==> config.mk <==
export PLATFORM = ihp-sg13g2
export DESIGN_NAME = wb_lsu_flat
export DESIGN_NICKNAME = d
export VERILOG_FILES = /design/src/rtl/wb_lsu_pkg.sv /design/src/rtl/wb_lsu_if.sv /design/src/rtl/wb_lsu_lane.sv /design/src/rtl/wb_lsu.sv /design/src/flat_wrapper.sv
export SDC_FILE = /design/constraint.sdc
export NUM_CORES = 1
export LEC_CHECK = 0
export ABC_CLOCK_PERIOD_IN_PS = 2200
export BUFFER_PORTS_ARGS = -buffer_cell sg13g2_buf_2
export CAP_MARGIN = 20
export CORE_MARGIN = 30
export CORE_UTILIZATION = 35
export CTS_CLUSTER_DIAMETER = 150
export DETAILED_ROUTE_END_ITERATION = 10
export GPL_ROUTABILITY_DRIVEN = 1
export PLACE_DENSITY = 0.63
export RECOVER_POWER = 100
export SLEW_MARGIN = 20
export SYNTH_ARGS = -nofsm -noshare
export SYNTH_HDL_FRONTEND = slang
export SYNTH_SLANG_ARGS = --single-unit
==> constraint.sdc <==
create_clock -name clk_i -period 2.2 [get_ports clk_i]
set_input_delay 0.22 -clock clk_i [delete_from_list [all_inputs] [get_ports clk_i]]
set_output_delay 0.22 -clock clk_i [all_outputs]
set_load 0.05 [all_outputs]
==> src/rtl/wb_lsu_pkg.sv <==
// Shared definitions for the Wishbone load/store unit: size codes, FSM encodings and
// small helpers for access width, alignment checking and load extension.
package wb_lsu_pkg;

  localparam int unsigned Xlen = 64;

  localparam logic [1:0] SzB = 2'b00;
  localparam logic [1:0] SzH = 2'b01;
  localparam logic [1:0] SzW = 2'b10;
  localparam logic [1:0] SzD = 2'b11;

  localparam logic [2:0] StIdle  = 3'd0;
  localparam logic [2:0] StIssue = 3'd1;
  localparam logic [2:0] StDrain = 3'd2;
  localparam logic [2:0] StErr   = 3'd3;
  localparam logic [2:0] StFin   = 3'd4;

  function automatic logic [3:0] size_bytes(input logic [1:0] size);
    return 4'd1 << size;
  endfunction

  function automatic logic misaligned(input logic [1:0] size, input logic [2:0] addr);
    logic m;
    unique case (size)
      SzB:     m = 1'b0;
      SzH:     m = addr[0];
      SzW:     m = |addr[1:0];
      default: m = |addr;
    endcase
    return m;
  endfunction

  function automatic logic [Xlen-1:0] extend(input logic [Xlen-1:0] v, input logic [1:0] size,
                                             input logic uns);
    logic [Xlen-1:0] r;
    unique case (size)
      SzB:     r = {{56{~uns & v[7]}}, v[7:0]};
      SzH:     r = {{48{~uns & v[15]}}, v[15:0]};
      SzW:     r = {{32{~uns & v[31]}}, v[31:0]};
      default: r = v;
    endcase
    return r;
  endfunction

endpackage

==> src/rtl/wb_lsu_if.sv <==
// Pipelined Wishbone B.4 master/slave bundle carrying one load/store unit's data bus.
interface wb_lsu_if #(
  parameter int unsigned BusW = 16
) ();
  localparam int unsigned Bb = BusW / 8;

  logic [63:0]     adr;
  logic [BusW-1:0] dat_w;
  logic [BusW-1:0] dat_r;
  logic            we;
  logic [Bb-1:0]   sel;
  logic            stb;
  logic            cyc;
  logic            stall;
  logic            ack;
  logic            err;

  modport master (
    output adr, dat_w, we, sel, stb, cyc,
    input  stall, ack, err, dat_r
  );

  modport slave (
    input  adr, dat_w, we, sel, stb, cyc,
    output stall, ack, err, dat_r
  );
endinterface

==> src/rtl/wb_lsu_lane.sv <==
// Byte-lane steering: store data and selects for the current beat, and extraction plus
// sign/zero extension of the assembled load data.
module wb_lsu_lane
  import wb_lsu_pkg::*;
#(
  parameter int unsigned BUS_W = 16
) (
  input  logic [1:0]         size_i,
  input  logic               unsigned_i,
  input  logic [2:0]         addr_lo_i,
  input  logic [1:0]         beat_i,
  input  logic [Xlen-1:0]    wdat_i,
  input  logic [Xlen-1:0]    stage_i,
  output logic [BUS_W-1:0]   wdat_o,
  output logic [BUS_W/8-1:0] sel_o,
  output logic [Xlen-1:0]    ldat_o
);
  localparam int unsigned Bb = BUS_W / 8;

  logic [2:0] off;
  logic [7:0] bmask;
  logic       wide;

  // Accesses at least one bus word wide are aligned, so their lane offset is always zero.
  assign off   = addr_lo_i & 3'(Bb - 1);
  assign wide  = 32'(size_bytes(size_i)) >= Bb;
  assign bmask = 8'((9'd1 << size_bytes(size_i)) - 9'd1);

  always_comb begin
    if (wide) begin
      wdat_o = BUS_W'(wdat_i >> (32'(beat_i) * BUS_W));
      sel_o  = '1;
    end else begin
      wdat_o = BUS_W'(wdat_i << (32'(off) * 8));
      sel_o  = Bb'(16'(bmask) << off);
    end
    ldat_o = extend(stage_i >> (32'(off) * 8), size_i, unsigned_i);
  end

endmodule

==> src/rtl/wb_lsu.sv <==
// Load/store unit: splits one pipeline request into pipelined Wishbone beats, tracks
// outstanding beats, assembles load data and reports completion or fault with one pulse.
module wb_lsu
  import wb_lsu_pkg::*;
#(
  parameter int unsigned BUS_W  = 16,
  parameter int unsigned MAX_OS = 4
) (
  input  logic            clk_i,
  input  logic            reset_i,
  input  logic            req_i,
  input  logic            we_i,
  input  logic [1:0]      size_i,
  input  logic            unsigned_i,
  input  logic            nomem_i,
  input  logic [Xlen-1:0] addr_i,
  input  logic [Xlen-1:0] dat_i,
  output logic            busy_o,
  output logic            rwe_o,
  output logic            done_o,
  output logic            fault_o,
  output logic [Xlen-1:0] dat_o,
  wb_lsu_if.master        wb
);
  localparam int unsigned Bb       = BUS_W / 8;
  localparam int unsigned OffW     = $clog2(Bb);
  localparam int unsigned MaxBeats = Xlen / BUS_W;
  localparam int unsigned BeatW    = (MaxBeats > 1) ? $clog2(MaxBeats) : 1;
  localparam int unsigned OsW      = $clog2(MAX_OS + 1);

  logic [2:0]       state_q, state_d;
  logic             cyc_q, cyc_d, stb_q, stb_d;
  logic [BeatW-1:0] beat_q, beat_d, last_q, last_d, rsp_q, rsp_d;
  logic [OsW-1:0]   os_q, os_d;
  logic             we_q, we_d, uns_q, uns_d;
  logic [1:0]       size_q, size_d;
  logic [Xlen-1:0]  addr_q, addr_d, wdat_q, wdat_d, stage_q, stage_d, dat_q, dat_d;
  logic             rwe_q, rwe_d, done_q, done_d, fault_q, fault_d;

  logic             accept, rsp_ok, err_v, ack_v;
  logic             go_err, fin_ok, fin_err;
  logic [31:0]      req_bytes;
  logic [BUS_W-1:0] lane_wdat;
  logic [Bb-1:0]    lane_sel;
  logic [Xlen-1:0]  lane_ldat;

  // Responses with nothing outstanding are stray and ignored; err wins over ack.
  always_comb begin
    accept  = stb_q & ~wb.stall;
    rsp_ok  = (os_q != '0);
    err_v   = wb.err & rsp_ok;
    ack_v   = wb.ack & ~wb.err & rsp_ok;
    os_d    = os_q + OsW'(accept) - OsW'(err_v | ack_v);
    stage_d = stage_q;
    rsp_d   = rsp_q;
    if (state_q == StIdle) begin
      stage_d = '0;
      rsp_d   = '0;
    end else if (ack_v) begin
      for (int k = 0; k < MaxBeats; k++) begin
        if (rsp_q == BeatW'(k)) stage_d[k*BUS_W +: BUS_W] = wb.dat_r;
      end
      rsp_d = rsp_q + BeatW'(1);
    end
  end

  assign req_bytes = 32'(size_bytes(size_i));

  wb_lsu_lane #(
    .BUS_W(BUS_W)
  ) u_lane (
    .size_i    (size_q),
    .unsigned_i(uns_q),
    .addr_lo_i (addr_q[2:0]),
    .beat_i    (2'(beat_q)),
    .wdat_i    (wdat_q),
    .stage_i   (stage_d),
    .wdat_o    (lane_wdat),
    .sel_o     (lane_sel),
    .ldat_o    (lane_ldat)
  );

  always_comb begin
    state_d = state_q;
    cyc_d   = cyc_q;
    stb_d   = stb_q;
    beat_d  = beat_q;
    last_d  = last_q;
    we_d    = we_q;
    size_d  = size_q;
    uns_d   = uns_q;
    addr_d  = addr_q;
    wdat_d  = wdat_q;
    dat_d   = dat_q;
    rwe_d   = 1'b0;
    done_d  = 1'b0;
    fault_d = 1'b0;
    go_err  = 1'b0;
    fin_ok  = 1'b0;
    fin_err = 1'b0;

    case (state_q)
      StIdle: begin
        if (nomem_i) begin
          dat_d   = addr_i;
          rwe_d   = 1'b1;
          state_d = StFin;
        end else if (req_i) begin
          we_d   = we_i;
          size_d = size_i;
          uns_d  = unsigned_i;
          addr_d = addr_i;
          wdat_d = dat_i;
          beat_d = '0;
          last_d = (req_bytes > Bb) ? BeatW'(req_bytes / Bb - 1) : '0;
          if (misaligned(size_i, addr_i[2:0])) begin
            fault_d = 1'b1;
            state_d = StFin;
          end else begin
            cyc_d   = 1'b1;
            stb_d   = 1'b1;
            state_d = StIssue;
          end
        end
      end
      StIssue: begin
        if (err_v) begin
          go_err = 1'b1;
        end else if (accept && beat_q == last_q) begin
          stb_d   = 1'b0;
          state_d = StDrain;
        end else begin
          if (accept) beat_d = beat_q + BeatW'(1);
          // Hold off strobing while the slave owes us MAX_OS responses.
          stb_d = (os_d != OsW'(MAX_OS));
        end
      end
      StDrain: begin
        if (err_v) go_err = 1'b1;
        else if (os_d == '0) fin_ok = 1'b1;
      end
      StErr: begin
        if (os_d == '0) fin_err = 1'b1;
      end
      StFin:   state_d = StIdle;
      default: state_d = StIdle;
    endcase

    if (go_err) begin
      stb_d = 1'b0;
      if (os_d == '0) fin_err = 1'b1;
      else state_d = StErr;
    end
    if (fin_ok || fin_err) begin
      cyc_d   = 1'b0;
      stb_d   = 1'b0;
      state_d = StFin;
    end
    if (fin_ok) begin
      done_d = 1'b1;
      if (!we_q) begin
        rwe_d = 1'b1;
        dat_d = lane_ldat;
      end
    end
    if (fin_err) fault_d = 1'b1;
  end

  always_ff @(posedge clk_i) begin
    if (reset_i) begin
      state_q <= StIdle;
      cyc_q   <= 1'b0;
      stb_q   <= 1'b0;
      beat_q  <= '0;
      last_q  <= '0;
      rsp_q   <= '0;
      os_q    <= '0;
      we_q    <= 1'b0;
      size_q  <= 2'b00;
      uns_q   <= 1'b0;
      addr_q  <= '0;
      wdat_q  <= '0;
      stage_q <= '0;
      dat_q   <= '0;
      rwe_q   <= 1'b0;
      done_q  <= 1'b0;
      fault_q <= 1'b0;
    end else begin
      state_q <= state_d;
      cyc_q   <= cyc_d;
      stb_q   <= stb_d;
      beat_q  <= beat_d;
      last_q  <= last_d;
      rsp_q   <= rsp_d;
      os_q    <= os_d;
      we_q    <= we_d;
      size_q  <= size_d;
      uns_q   <= uns_d;
      addr_q  <= addr_d;
      wdat_q  <= wdat_d;
      stage_q <= stage_d;
      dat_q   <= dat_d;
      rwe_q   <= rwe_d;
      done_q  <= done_d;
      fault_q <= fault_d;
    end
  end

  assign wb.cyc   = cyc_q;
  assign wb.stb   = stb_q;
  assign wb.we    = stb_q & we_q;
  assign wb.sel   = stb_q ? lane_sel : '0;
  assign wb.dat_w = lane_wdat;
  assign wb.adr   = {addr_q[Xlen-1:OffW], {OffW{1'b0}}} + (Xlen'(beat_q) << OffW);

  assign busy_o  = cyc_q | (state_q == StFin);
  assign rwe_o   = rwe_q;
  assign done_o  = done_q;
  assign fault_o = fault_q;
  assign dat_o   = dat_q;

endmodule
==> src/flat_wrapper.sv <==
// flat-port wrapper written by rule: the top's interface ports become plain ports
module wb_lsu_flat import wb_lsu_pkg::*;
#(
  parameter int unsigned BUS_W  = 16,
  parameter int unsigned MAX_OS = 4
)
  (clk_i, reset_i, req_i, we_i, size_i, unsigned_i, nomem_i, addr_i, dat_i, busy_o, rwe_o, done_o, fault_o, dat_o, wb_adr, wb_dat_w, wb_we, wb_sel, wb_stb, wb_cyc, wb_stall, wb_ack, wb_err, wb_dat_r);
  wb_lsu_if wb_i ();
  input  logic clk_i;
  input  logic reset_i;
  input  logic req_i;
  input  logic we_i;
  input  logic [1:0] size_i;
  input  logic unsigned_i;
  input  logic nomem_i;
  input  logic [Xlen-1:0] addr_i;
  input  logic [Xlen-1:0] dat_i;
  output logic busy_o;
  output logic rwe_o;
  output logic done_o;
  output logic fault_o;
  output logic [Xlen-1:0] dat_o;
  output wire logic [$bits(wb_i.adr)-1:0] wb_adr;
  output wire logic [$bits(wb_i.dat_w)-1:0] wb_dat_w;
  output wire logic [$bits(wb_i.we)-1:0] wb_we;
  output wire logic [$bits(wb_i.sel)-1:0] wb_sel;
  output wire logic [$bits(wb_i.stb)-1:0] wb_stb;
  output wire logic [$bits(wb_i.cyc)-1:0] wb_cyc;
  input wire logic [$bits(wb_i.stall)-1:0] wb_stall;
  input wire logic [$bits(wb_i.ack)-1:0] wb_ack;
  input wire logic [$bits(wb_i.err)-1:0] wb_err;
  input wire logic [$bits(wb_i.dat_r)-1:0] wb_dat_r;
  assign wb_adr = wb_i.adr;
  assign wb_dat_w = wb_i.dat_w;
  assign wb_we = wb_i.we;
  assign wb_sel = wb_i.sel;
  assign wb_stb = wb_i.stb;
  assign wb_cyc = wb_i.cyc;
  assign wb_i.stall = wb_stall;
  assign wb_i.ack = wb_ack;
  assign wb_i.err = wb_err;
  assign wb_i.dat_r = wb_dat_r;
  wb_lsu #(.BUS_W(BUS_W), .MAX_OS(MAX_OS)) u_core (.clk_i(clk_i), .reset_i(reset_i), .req_i(req_i), .we_i(we_i), .size_i(size_i), .unsigned_i(unsigned_i), .nomem_i(nomem_i), .addr_i(addr_i), .dat_i(dat_i), .busy_o(busy_o), .rwe_o(rwe_o), .done_o(done_o), .fault_o(fault_o), .dat_o(dat_o), .wb(wb_i));
endmodule
; ---- After elaboration in Yosys (flattened, before gate mapping)
; Index checks and enable logic that the tools add are counted.
[word_totals]
regBits = 277
input_bits = 155
word_cells = 146
[op_classes]
addsub = 7
n_lt_le_gt_ge = 2
eq_ne = 19
shift = 7
mux = 58
n_bitwise = 15
n_reduce_logical = 20
[op_table]
columns = op, count
row1 = $mux W64, 6
row2 = $pmux W64 S3, 1
row3 = $mux W16, 5
row4 = $add A64 B3 Y64, 1
row5 = $shl A64 B4 Y16, 1
row6 = $shr A64 B4 Y64, 1
row7 = $shr A64 B6 Y16, 1
row8 = $mux W1, 26
row9 = $mux W3, 8
row10 = $mux W2, 8
row11 = $ne A2 B2 Y1 const B, 5
row12 = $reduce_or A2 Y1, 5
row13 = $pmux W3 S3, 1
row14 = $and A1 B1 Y1, 8
row15 = $eq A2 B2 Y1 const B, 4
row16 = $shl A1 B2 Y4 const A, 2
row17 = $shl A1 B4 Y8 const A, 1
row18 = $shl A8 B1 Y2, 1
row19 = $sub A8 B1 Y8 const B, 1
row20 = $eq A2 B1 Y1 const B, 3
row21 = $eq A3 B2 Y1 const B, 2
row22 = $logic_not A2 Y1, 3
row23 = $logic_not A3 Y1, 2
row24 = $reduce_and A6 Y1, 1
row25 = other kinds (24), 31

; ---- Depth between registers and ports, before layout
; Gate-level depths: netlist (run 1).
[logic_depth]
word_depth = 12
ltp_mapped = 11
depth_no_buf = 6

; ---- Modules after synthesis
; A second synthesis (run 1) with hierarchy kept.
[hier_totals]
cells_unflattened = 1828
area_unflattened_um2 = 28763.3
[modules_own_cells]
columns = mod, instances, cells_per_inst, area_per_inst_um2, seq_area_each_um2
row1 = wb_lsu, 1, 1540, 25653.7, 13520.9
row2 = wb_lsu_lane, 1, 288, 3109.6, 0.0

; ---- Worst setup path after synthesis (run 1)
; Ideal clock, no wire load.
[synth_path]
kind = flip-flop to output port
from = register u_core.addr_q[6]
to = output port wb_adr[63]
arrival_ns = 1.611
t_required_ns = 1.980
slack_ns = 0.369
stages_incl_launch_ff = 9
path_cell_list = dfrbpq_1 -> buf_8 -> and4_1 -> buf_1 -> and4_1 -> nand3_1 -> nor4_2 -> nand4_1 -> xnor2_1
[synth_between]
elab_chain_len = 1
[synth_lines]
columns = element, line
row1 = "start, declared", wb_lsu.sv:37  ; logic [Xlen-1:0] addr_q, addr_d, wdat_q, wdat_d, stage_q, stage_d, dat_q, dat_d;
row2 = "start signal, assigned", wb_lsu.sv:199  ; addr_q <= addr_d;
row3 = $add A64 B3 Y64, wb_lsu.sv:214  ; assign wb.adr = {addr_q[Xlen-1:OffW], {OffW{1'b0}}} + (Xlen'(beat_q) << OffW);
row4 = "end, declared", flat_wrapper.sv:23  ; output wire logic [$bits(wb_i.adr)-1:0] wb_adr;
; No other way between the ends.

; ---- Final worst setup path (run 1)
[layout_path]
from = register u_core.addr_q[1]
to = output port wb_adr[50]
; Same word-level chain as after synthesis.

==> metrics.md, run 1 <==
| Metric | Value |
|---|---|
| Initial Util | `35.4%` |
| Synthesized area per cell | `16.3 um2` |
| Unrepaired setup endpoints after global routing | `true` |
| DRT antenna net count | `0` |
| Drt drc | `0` |
| Pre-Repair DR Iteration Count | `5` |
| Width of the die | `339 um` |
| Power, Total | `0.0133 W` |
| #FFs+latches synth | `276` |
| P_int | `0.0107 W` |
| I/O Buffers | `306` |
| Critical Path AT | `1.88 ns` |
| Max-fanout violation count | `0` |
| First-pass GRT wire length | `113000 um` |
| Most common cell after layout, fill and taps aside | `nand2_1` |
| CP Capture Type | `primary output` |
| Synth Warn # | `1` |
| Share of layout cells above drive strength 1 | `11.6%` |
| Wire length per cell | `33.1 um` |
| Crit-path max FO | `4` |
| Wl on Metal2 | `40100 um` |
| Vias per inst | `5.95` |
| RD Place Congestion | `0.572` |
| Core ar. | `76800 um2` |
| Cells after synthesis | `1666` |
| Clock-pin slew on the worst setup and hold paths | `0.03 ns` |
| Fin nets | `2526` |
| Worst-margin pin slew | `0.409 ns` |
| Layout area overhead | `27.0%` |
| Routed wl Metal3 | `35000 um` |
| Max-cap viol count | `0` |
| Max Clk Rate | `475 MHz` |
| Sequential area share after synthesis | `49.7%` |
| Clk root buf | `buf_16` |
| Setup_tns | `0 ns` |
| Power share of the sequential group | `54.1%` |
| Clock Sinks | `276` |
| Setup Viol. Count Final | `0` |
| Tot GR Track Use | `8.69%` |
| Final Max Tran Viols | `0` |
| Logic pwr share | `9.4%` |
| Commonest cells after routing, fill and taps aside | `nand2_1, buf_1, tiehi` |
| Compound-gate portion of the synthesized area | `14.6%` |
| Routed WL | `78700 um` |
| Num CTS Buffers | `44` |
| CP cell instances | `a22oi_1, buf_4, or3_1, or4_1, nor3_2, nand4_1, xnor2_1, buf_2` |
| Buf+Inv Stages, Crit Path | `2` |
| Startpoint Class | `flip-flop` |
| Unique masters post-synth | `33` |
| Hold crit path type | `input pin to flip-flop` |
| Die Y | `339 um` |
| Vias in the first global route | `14200` |
| Setup Crit Path Kind | `flip-flop to primary output` |
| Die ar. | `115000 um2` |
| Pleak | `2800 nW` |
| Predominant post-synthesis flop cell | `dfrbpq_1` |
| Sw Ratio | `19.6%` |
| Initial antenna violation count | `0` |
| Post-synthesis xor/xnor area fraction | `3.79%` |
| DRT iter0 DRCs | `843` |
| Largest family of logic cells by synthesized area | `simple AND/OR/NAND/NOR gates` |
| Final period demand of the worst path | `2.10 ns` |
| CP max-delay cell | `or4_1` |
| Worst-Skew Late Latency | `0.27 ns` |
| Post-synthesis mux area share | `5.94%` |
| CTS tree | `built` |
| Boundary pin count | `308` |
| H-Tree Depth | `3` |
| Simple-gate share of the synthesized area | `20.8%` |
| Max VDD drop | `9.99 mV` |
| # fillers | `4729` |
| Max_slew headroom | `83.7%` |
| Clk buf depth | `3` |
| # Taps | `0` |
| Diodes inserted | `0` |
| Hold Vio Cnt, Final | `0` |
| Routed length on Metal4 | `3650 um` |
| Post-Route Skew | `0.00697 ns` |
| CP top delay family | `simple AND/OR/NAND/NOR gates` |
| Hpwl dp | `65600 um` |
| Synthesized area | `27200 um2` |
| Status | `completed` |
| P_sw | `0.00261 W` |
| Critical path's largest stage delay | `0.30 ns` |
| Cell row count | `73` |
| Worst path required time | `1.98 ns` |
| Largest net degree at the start of global routing | `9` |
| PwrDens | `385 nW/um2` |
| Clk network pwr share | `36.6%` |
| Util after Layout | `45.0%` |
| Via count | `14100` |
| Final period util | `95.7%` |
| Remaining Overflow, GRT | `0` |
-- cells in the mapped netlist (all sizes together), types with 13 or more instances --
library cell	instances	area share, %
inv	19	0.38
nand2	337	9.0
o21ai	68	2.3
xor2	20	1.1
nor2b	24	0.80
nor3	25	0.91
nand4	17	0.68
a22oi	58	2.3
a221oi	82	4.4
nand3	33	1.1
a21oi	165	5.5
nor4	13	0.68
nor2	57	1.5
dfrbpq	276	50
buf	154	4.7
xnor2	51	2.7
nand2b	50	1.7
mux2	89	5.9
and2	103	3.4
-- state kept, by name (all words and copies together) (netlist names) --
signal,cells
u_core.wb.cyc,1
u_core.dat_o,64
u_core.wb.stb,1
u_core.done_o,1
u_core.rwe_o,1
u_core.state_q,3
u_core.stage_q,64
u_core.addr_q,64
u_core.fault_o,1
u_core.beat_q,2
u_core.wdat_q,64
u_core.uns_q,1
u_core.size_q,2
u_core.os_q,3
u_core.rsp_q,2
u_core.last_q,1
u_core.we_q,1
-- layout make-up --
| class | count | area [um2] | area share [%] |
|---|---|---|---|
| tie cells | 277 | 2010 | 5.82 |
| multi-input cells | 1215 | 12300 | 35.6 |
| flip-flops and latches | 276 | 13500 | 39.2 |
| clock buffers | 49 | 2220 | 6.44 |
| inverters | 19 | 103 | 0.299 |
| clock inverters | 1 | 10.9 | 0.0315 |
| repair buffers | 538 | 4350 | 12.6 |
-- stage by stage --
step / hold WS, ns / cell area (um2) / worst slack [ns] / std cells
after global placement: 0.286 / 32200 / 0.0965 / 2297
after CTS: 0.0704 / 34500 / 0.00885 / 2354
after floorplan: 0.276 / 29200 / 0.369 / 1941
final: 0.119 / 34500 / 0.0950 / 2375
after global routing: 0.0596 / 34500 / -0.0692 / 2375
after detailed placement: 0.290 / 32200 / 0.0965 / 2297
-- cell families after synthesis --
kind of cell              after synthesis
xor gates and xnor gates               71
muxes                                  89
DFF                                   276
AOI/OAI and AO/OA                     375
and+or+nand+nor                       680
buffers and inverters                 173
other                                   2
-- repair_timing --
item,in CTS,in global routing
setup endpoints to repair,24,33
hold buffers,0,0
pin swaps,6,14
setup buffers,7,21
gates cloned,0,0
resized for setup,3,22
endpoints found under the hold margin,0,0
-- metal layers --
| layer | share of wire, % | GRT usage, % |
|---|---|---|
| Metal3 | 44 | 13.9 |
| Metal4 | 4.6 | 0.522 |
| Metal5 | 0.014 | 0 |
| Metal2 | 51 | 21.1 |
-- worst paths after layout --
path | from | endpoint | slack [ns] | cells after the start
worst max-delay path | u_core.addr_q[1] | wb_adr[50] | 0.1 | 8
worst min-delay path | dat_i[17] | u_core.wdat_q[17] | 0.12 | 3
worst max register to register | u_core.os_q[1] | u_core.dat_o[23] | 0.21 | 11
worst min register to register | u_core.wdat_q[39] | u_core.wdat_q[39] | 0.30 | 2
-- worst register-to-register path, stage by stage, from the launching register on --
cell and delay (ns):
dfrbpq_1 0.18, buf_1 0.16, or2_1 0.14, a221oi_1 0.06
o21ai_1 0.18, buf_1 0.18, buf_2 0.17, buf_1 0.18
buf_1 0.19, and2_1 0.16, a221oi_1 0.09, a221oi_1 0.16
-- power by group through the flow --
stage / clock (W) / combinational, W / sequential [W]
floorplan: 0 / 0.000625 / 0.00736
global placement: 0 / 0.00126 / 0.00724
detailed placement: 0 / 0.00127 / 0.00724
CTS: 0.00489 / 0.00128 / 0.00719
global route: 0.00508 / 0.00136 / 0.00721
finish: 0.00486 / 0.00125 / 0.00719
(Power assumes the default switching activity.)
==> run 2: changes to the inputs <==
--- a/config.mk
+++ b/config.mk
@@ -15,6 +15,7 @@
 export GPL_ROUTABILITY_DRIVEN = 1
 export PLACE_DENSITY = 0.63
 export RECOVER_POWER = 100
+export REMOVE_ABC_BUFFERS = 1
 export SLEW_MARGIN = 20
 export SYNTH_ARGS = -nofsm -noshare
 export SYNTH_HDL_FRONTEND = slang
==> metrics.md, run 2 (synthesis gave the netlist of run 1 again) <==
| Metric | Value |
|---|---|
| Setup Viol. Count Final | `0 (unchanged)` |
| Largest net degree at the start of global routing | `9 (unchanged)` |
| Post-Route Skew | `0.00795 ns (+0.000979 ns)` |
| Final period demand of the worst path | `2.08 ns (-0.0249 ns)` |
| First-pass GRT wire length | `109000 um (-3.2%)` |
| Hold crit path type | `input pin to flip-flop` |
| Wire length per cell | `32.1 um (-3.0%)` |
| Worst-Skew Late Latency | `0.27 ns (about the same)` |
| Util after Layout | `44.7% (-0.25 points)` |
| RD Place Congestion | `0.546 (-4.6%)` |
| Die ar. | `115000 um2 (unchanged)` |
| Share of layout cells above drive strength 1 | `11.8% (+0.20 points)` |
| Startpoint Class | `flip-flop` |
| DRT iter0 DRCs | `677 (-20%)` |
| Clk root buf | `buf_16` |
| Setup_tns | `0 ns (unchanged)` |
| Clock Sinks | `276 (unchanged)` |
| WHS | `0.125 ns (+0.00603 ns)` |
| Num CTS Buffers | `44 (unchanged)` |
| Critical Path AT | `1.86 ns (-0.02 ns)` |
| Final Non-Filler Cells | `2351 (-1.0%)` |
| Cell row count | `73 (unchanged)` |
| DRT antenna net count | `0 (unchanged)` |
| Clk buf depth | `3 (unchanged)` |
| Commonest cells after routing, fill and taps aside | `nand2_1, buf_1, tiehi` |
| # Taps | `0 (unchanged)` |
| Max-cap viol count | `0 (unchanged)` |
| Remaining Overflow, GRT | `0 (unchanged)` |
| Max VDD drop | `20.8 mV (+110%)` |
| Tot GR Track Use | `8.29% (-0.40 points)` |
| CP Capture Type | `primary output` |
| Pre-Repair DR Iteration Count | `5 (unchanged)` |
| Layout area overhead | `26.3%` |
| Worst path required time | `1.98 ns (about the same)` |
| Core ar. | `76800 um2 (unchanged)` |
| Fin nets | `2502 (-0.95%)` |
| Clock-pin slew on the worst setup and hold paths | `0.03 ns (about the same)` |
| Status | `completed` |
| Most common cell after layout, fill and taps aside | `nand2_1` |
| Max Clk Rate | `481 MHz (+1.2%)` |
| Vias per inst | `5.84 (-1.9%)` |
| Drt drc | `0 (unchanged)` |
| Pleak | `2800 nW (+0.22%)` |
| Vias in the first global route | `14100 (-0.31%)` |
| Width of the die | `339 um (unchanged)` |
| Routed wl Metal3 | `32500 um (-7.0%)` |
| Max_slew headroom | `75.4% (-8.3 points)` |
| Initial Util | `35.4% (unchanged)` |
| Setup Crit Path Kind | `flip-flop to primary output` |
| Hpwl dp | `62300 um (-4.9%)` |
| Hold Vio Cnt, Final | `0 (unchanged)` |
| PwrDens | `386 nW/um2 (+0.34%)` |
| Max-fanout violation count | `0 (unchanged)` |
| Placed instance count | `2285 (-0.52%)` |
| Via count | `13700 (-2.9%)` |
| Final Max Tran Viols | `0 (unchanged)` |
| Diodes inserted | `0 (unchanged)` |
| H-Tree Depth | `3 (unchanged)` |
| Uppermost layer routed | `Metal4` |
| I/O Buffers | `306 (unchanged)` |
| Wl on Metal2 | `40900 um (+2.2%)` |
| Worst-margin pin slew | `0.616 ns (+0.208 ns)` |
| Crit-path max FO | `6 (+2)` |
| Initial antenna violation count | `0 (unchanged)` |
| Routed length on Metal4 | `2110 um (-42%)` |
| Final period util | `94.6% (-1.1 points)` |
| Boundary pin count | `308 (unchanged)` |
| CTS tree | `built` |
| Routed WL | `75600 um (-4.0%)` |
| Die Y | `339 um (unchanged)` |
run 2: final cells by class:
cell class	instances	area, um2
Fill cell	4756	42500
Sequential cell	276	13500
Multi-Input combinational cell	1215	12300
Timing Repair Buffer	514	4170
Clock buffer	49	2220
Tie cell	277	2010
Inverter	19	103
Clock inverter	1	10.9
run 2: final timing paths:
check | from | to | slack (ns) | cells past startpoint
max reg2reg | u_core.os_q[2] | u_core.dat_o[34] | 0.17 | 7
min reg2reg | u_core.wdat_q[35] | u_core.wdat_q[35] | 0.30 | 2
max | u_core.addr_q[30] | wb_adr[63] | 0.12 | 9
min | dat_i[27] | u_core.wdat_q[27] | 0.13 | 3
run 2: per-stage QoR:
step	total power [W]	area, um2	setup WS (ns)
after floorplan	0.00795	27900	-2.81
after global placement	0.00847	32100	0.186
after detailed placement	0.00849	32100	0.130
after CTS	0.0133	34400	0.00569
after global routing	0.0136	34300	-0.00695
final	0.0133	34300	0.120
run 2: timing repair:
action | CTS | global route
hold buffers | 0 | 0
gates resized for setup | 7 | 21
gates cloned | 0 | 0
endpoints found under the hold margin | 0 | 0
setup buffers | 5 | 11
endpoints found under the setup margin | 23 | 63
pin swaps | 3 | 14
run 2: per-layer routing:
layer	GRT usage (%)	vias up
Metal1	-	7059
Metal2	20.8	6354
Metal3	13.0	309
Metal4	0.139	0
Metal5	0	-
run 2: power by group:
group | switching (W) | internal (W)
sequential | 0.0000997 | 0.00708
combinational | 0.000866 | 0.000366
clock | 0.00162 | 0.00324
run 2: worst max-delay path, stage by stage, from the launching register on:
cell and delay, ns:
dfrbpq_1 0.21, nand3_1 0.14, nor4_2 0.24, nand4_1 0.15, buf_2 0.14, nor4_2 0.14
buf_4 0.16, nand4_1 0.14, xnor2_1 0.11, buf_4 0.15
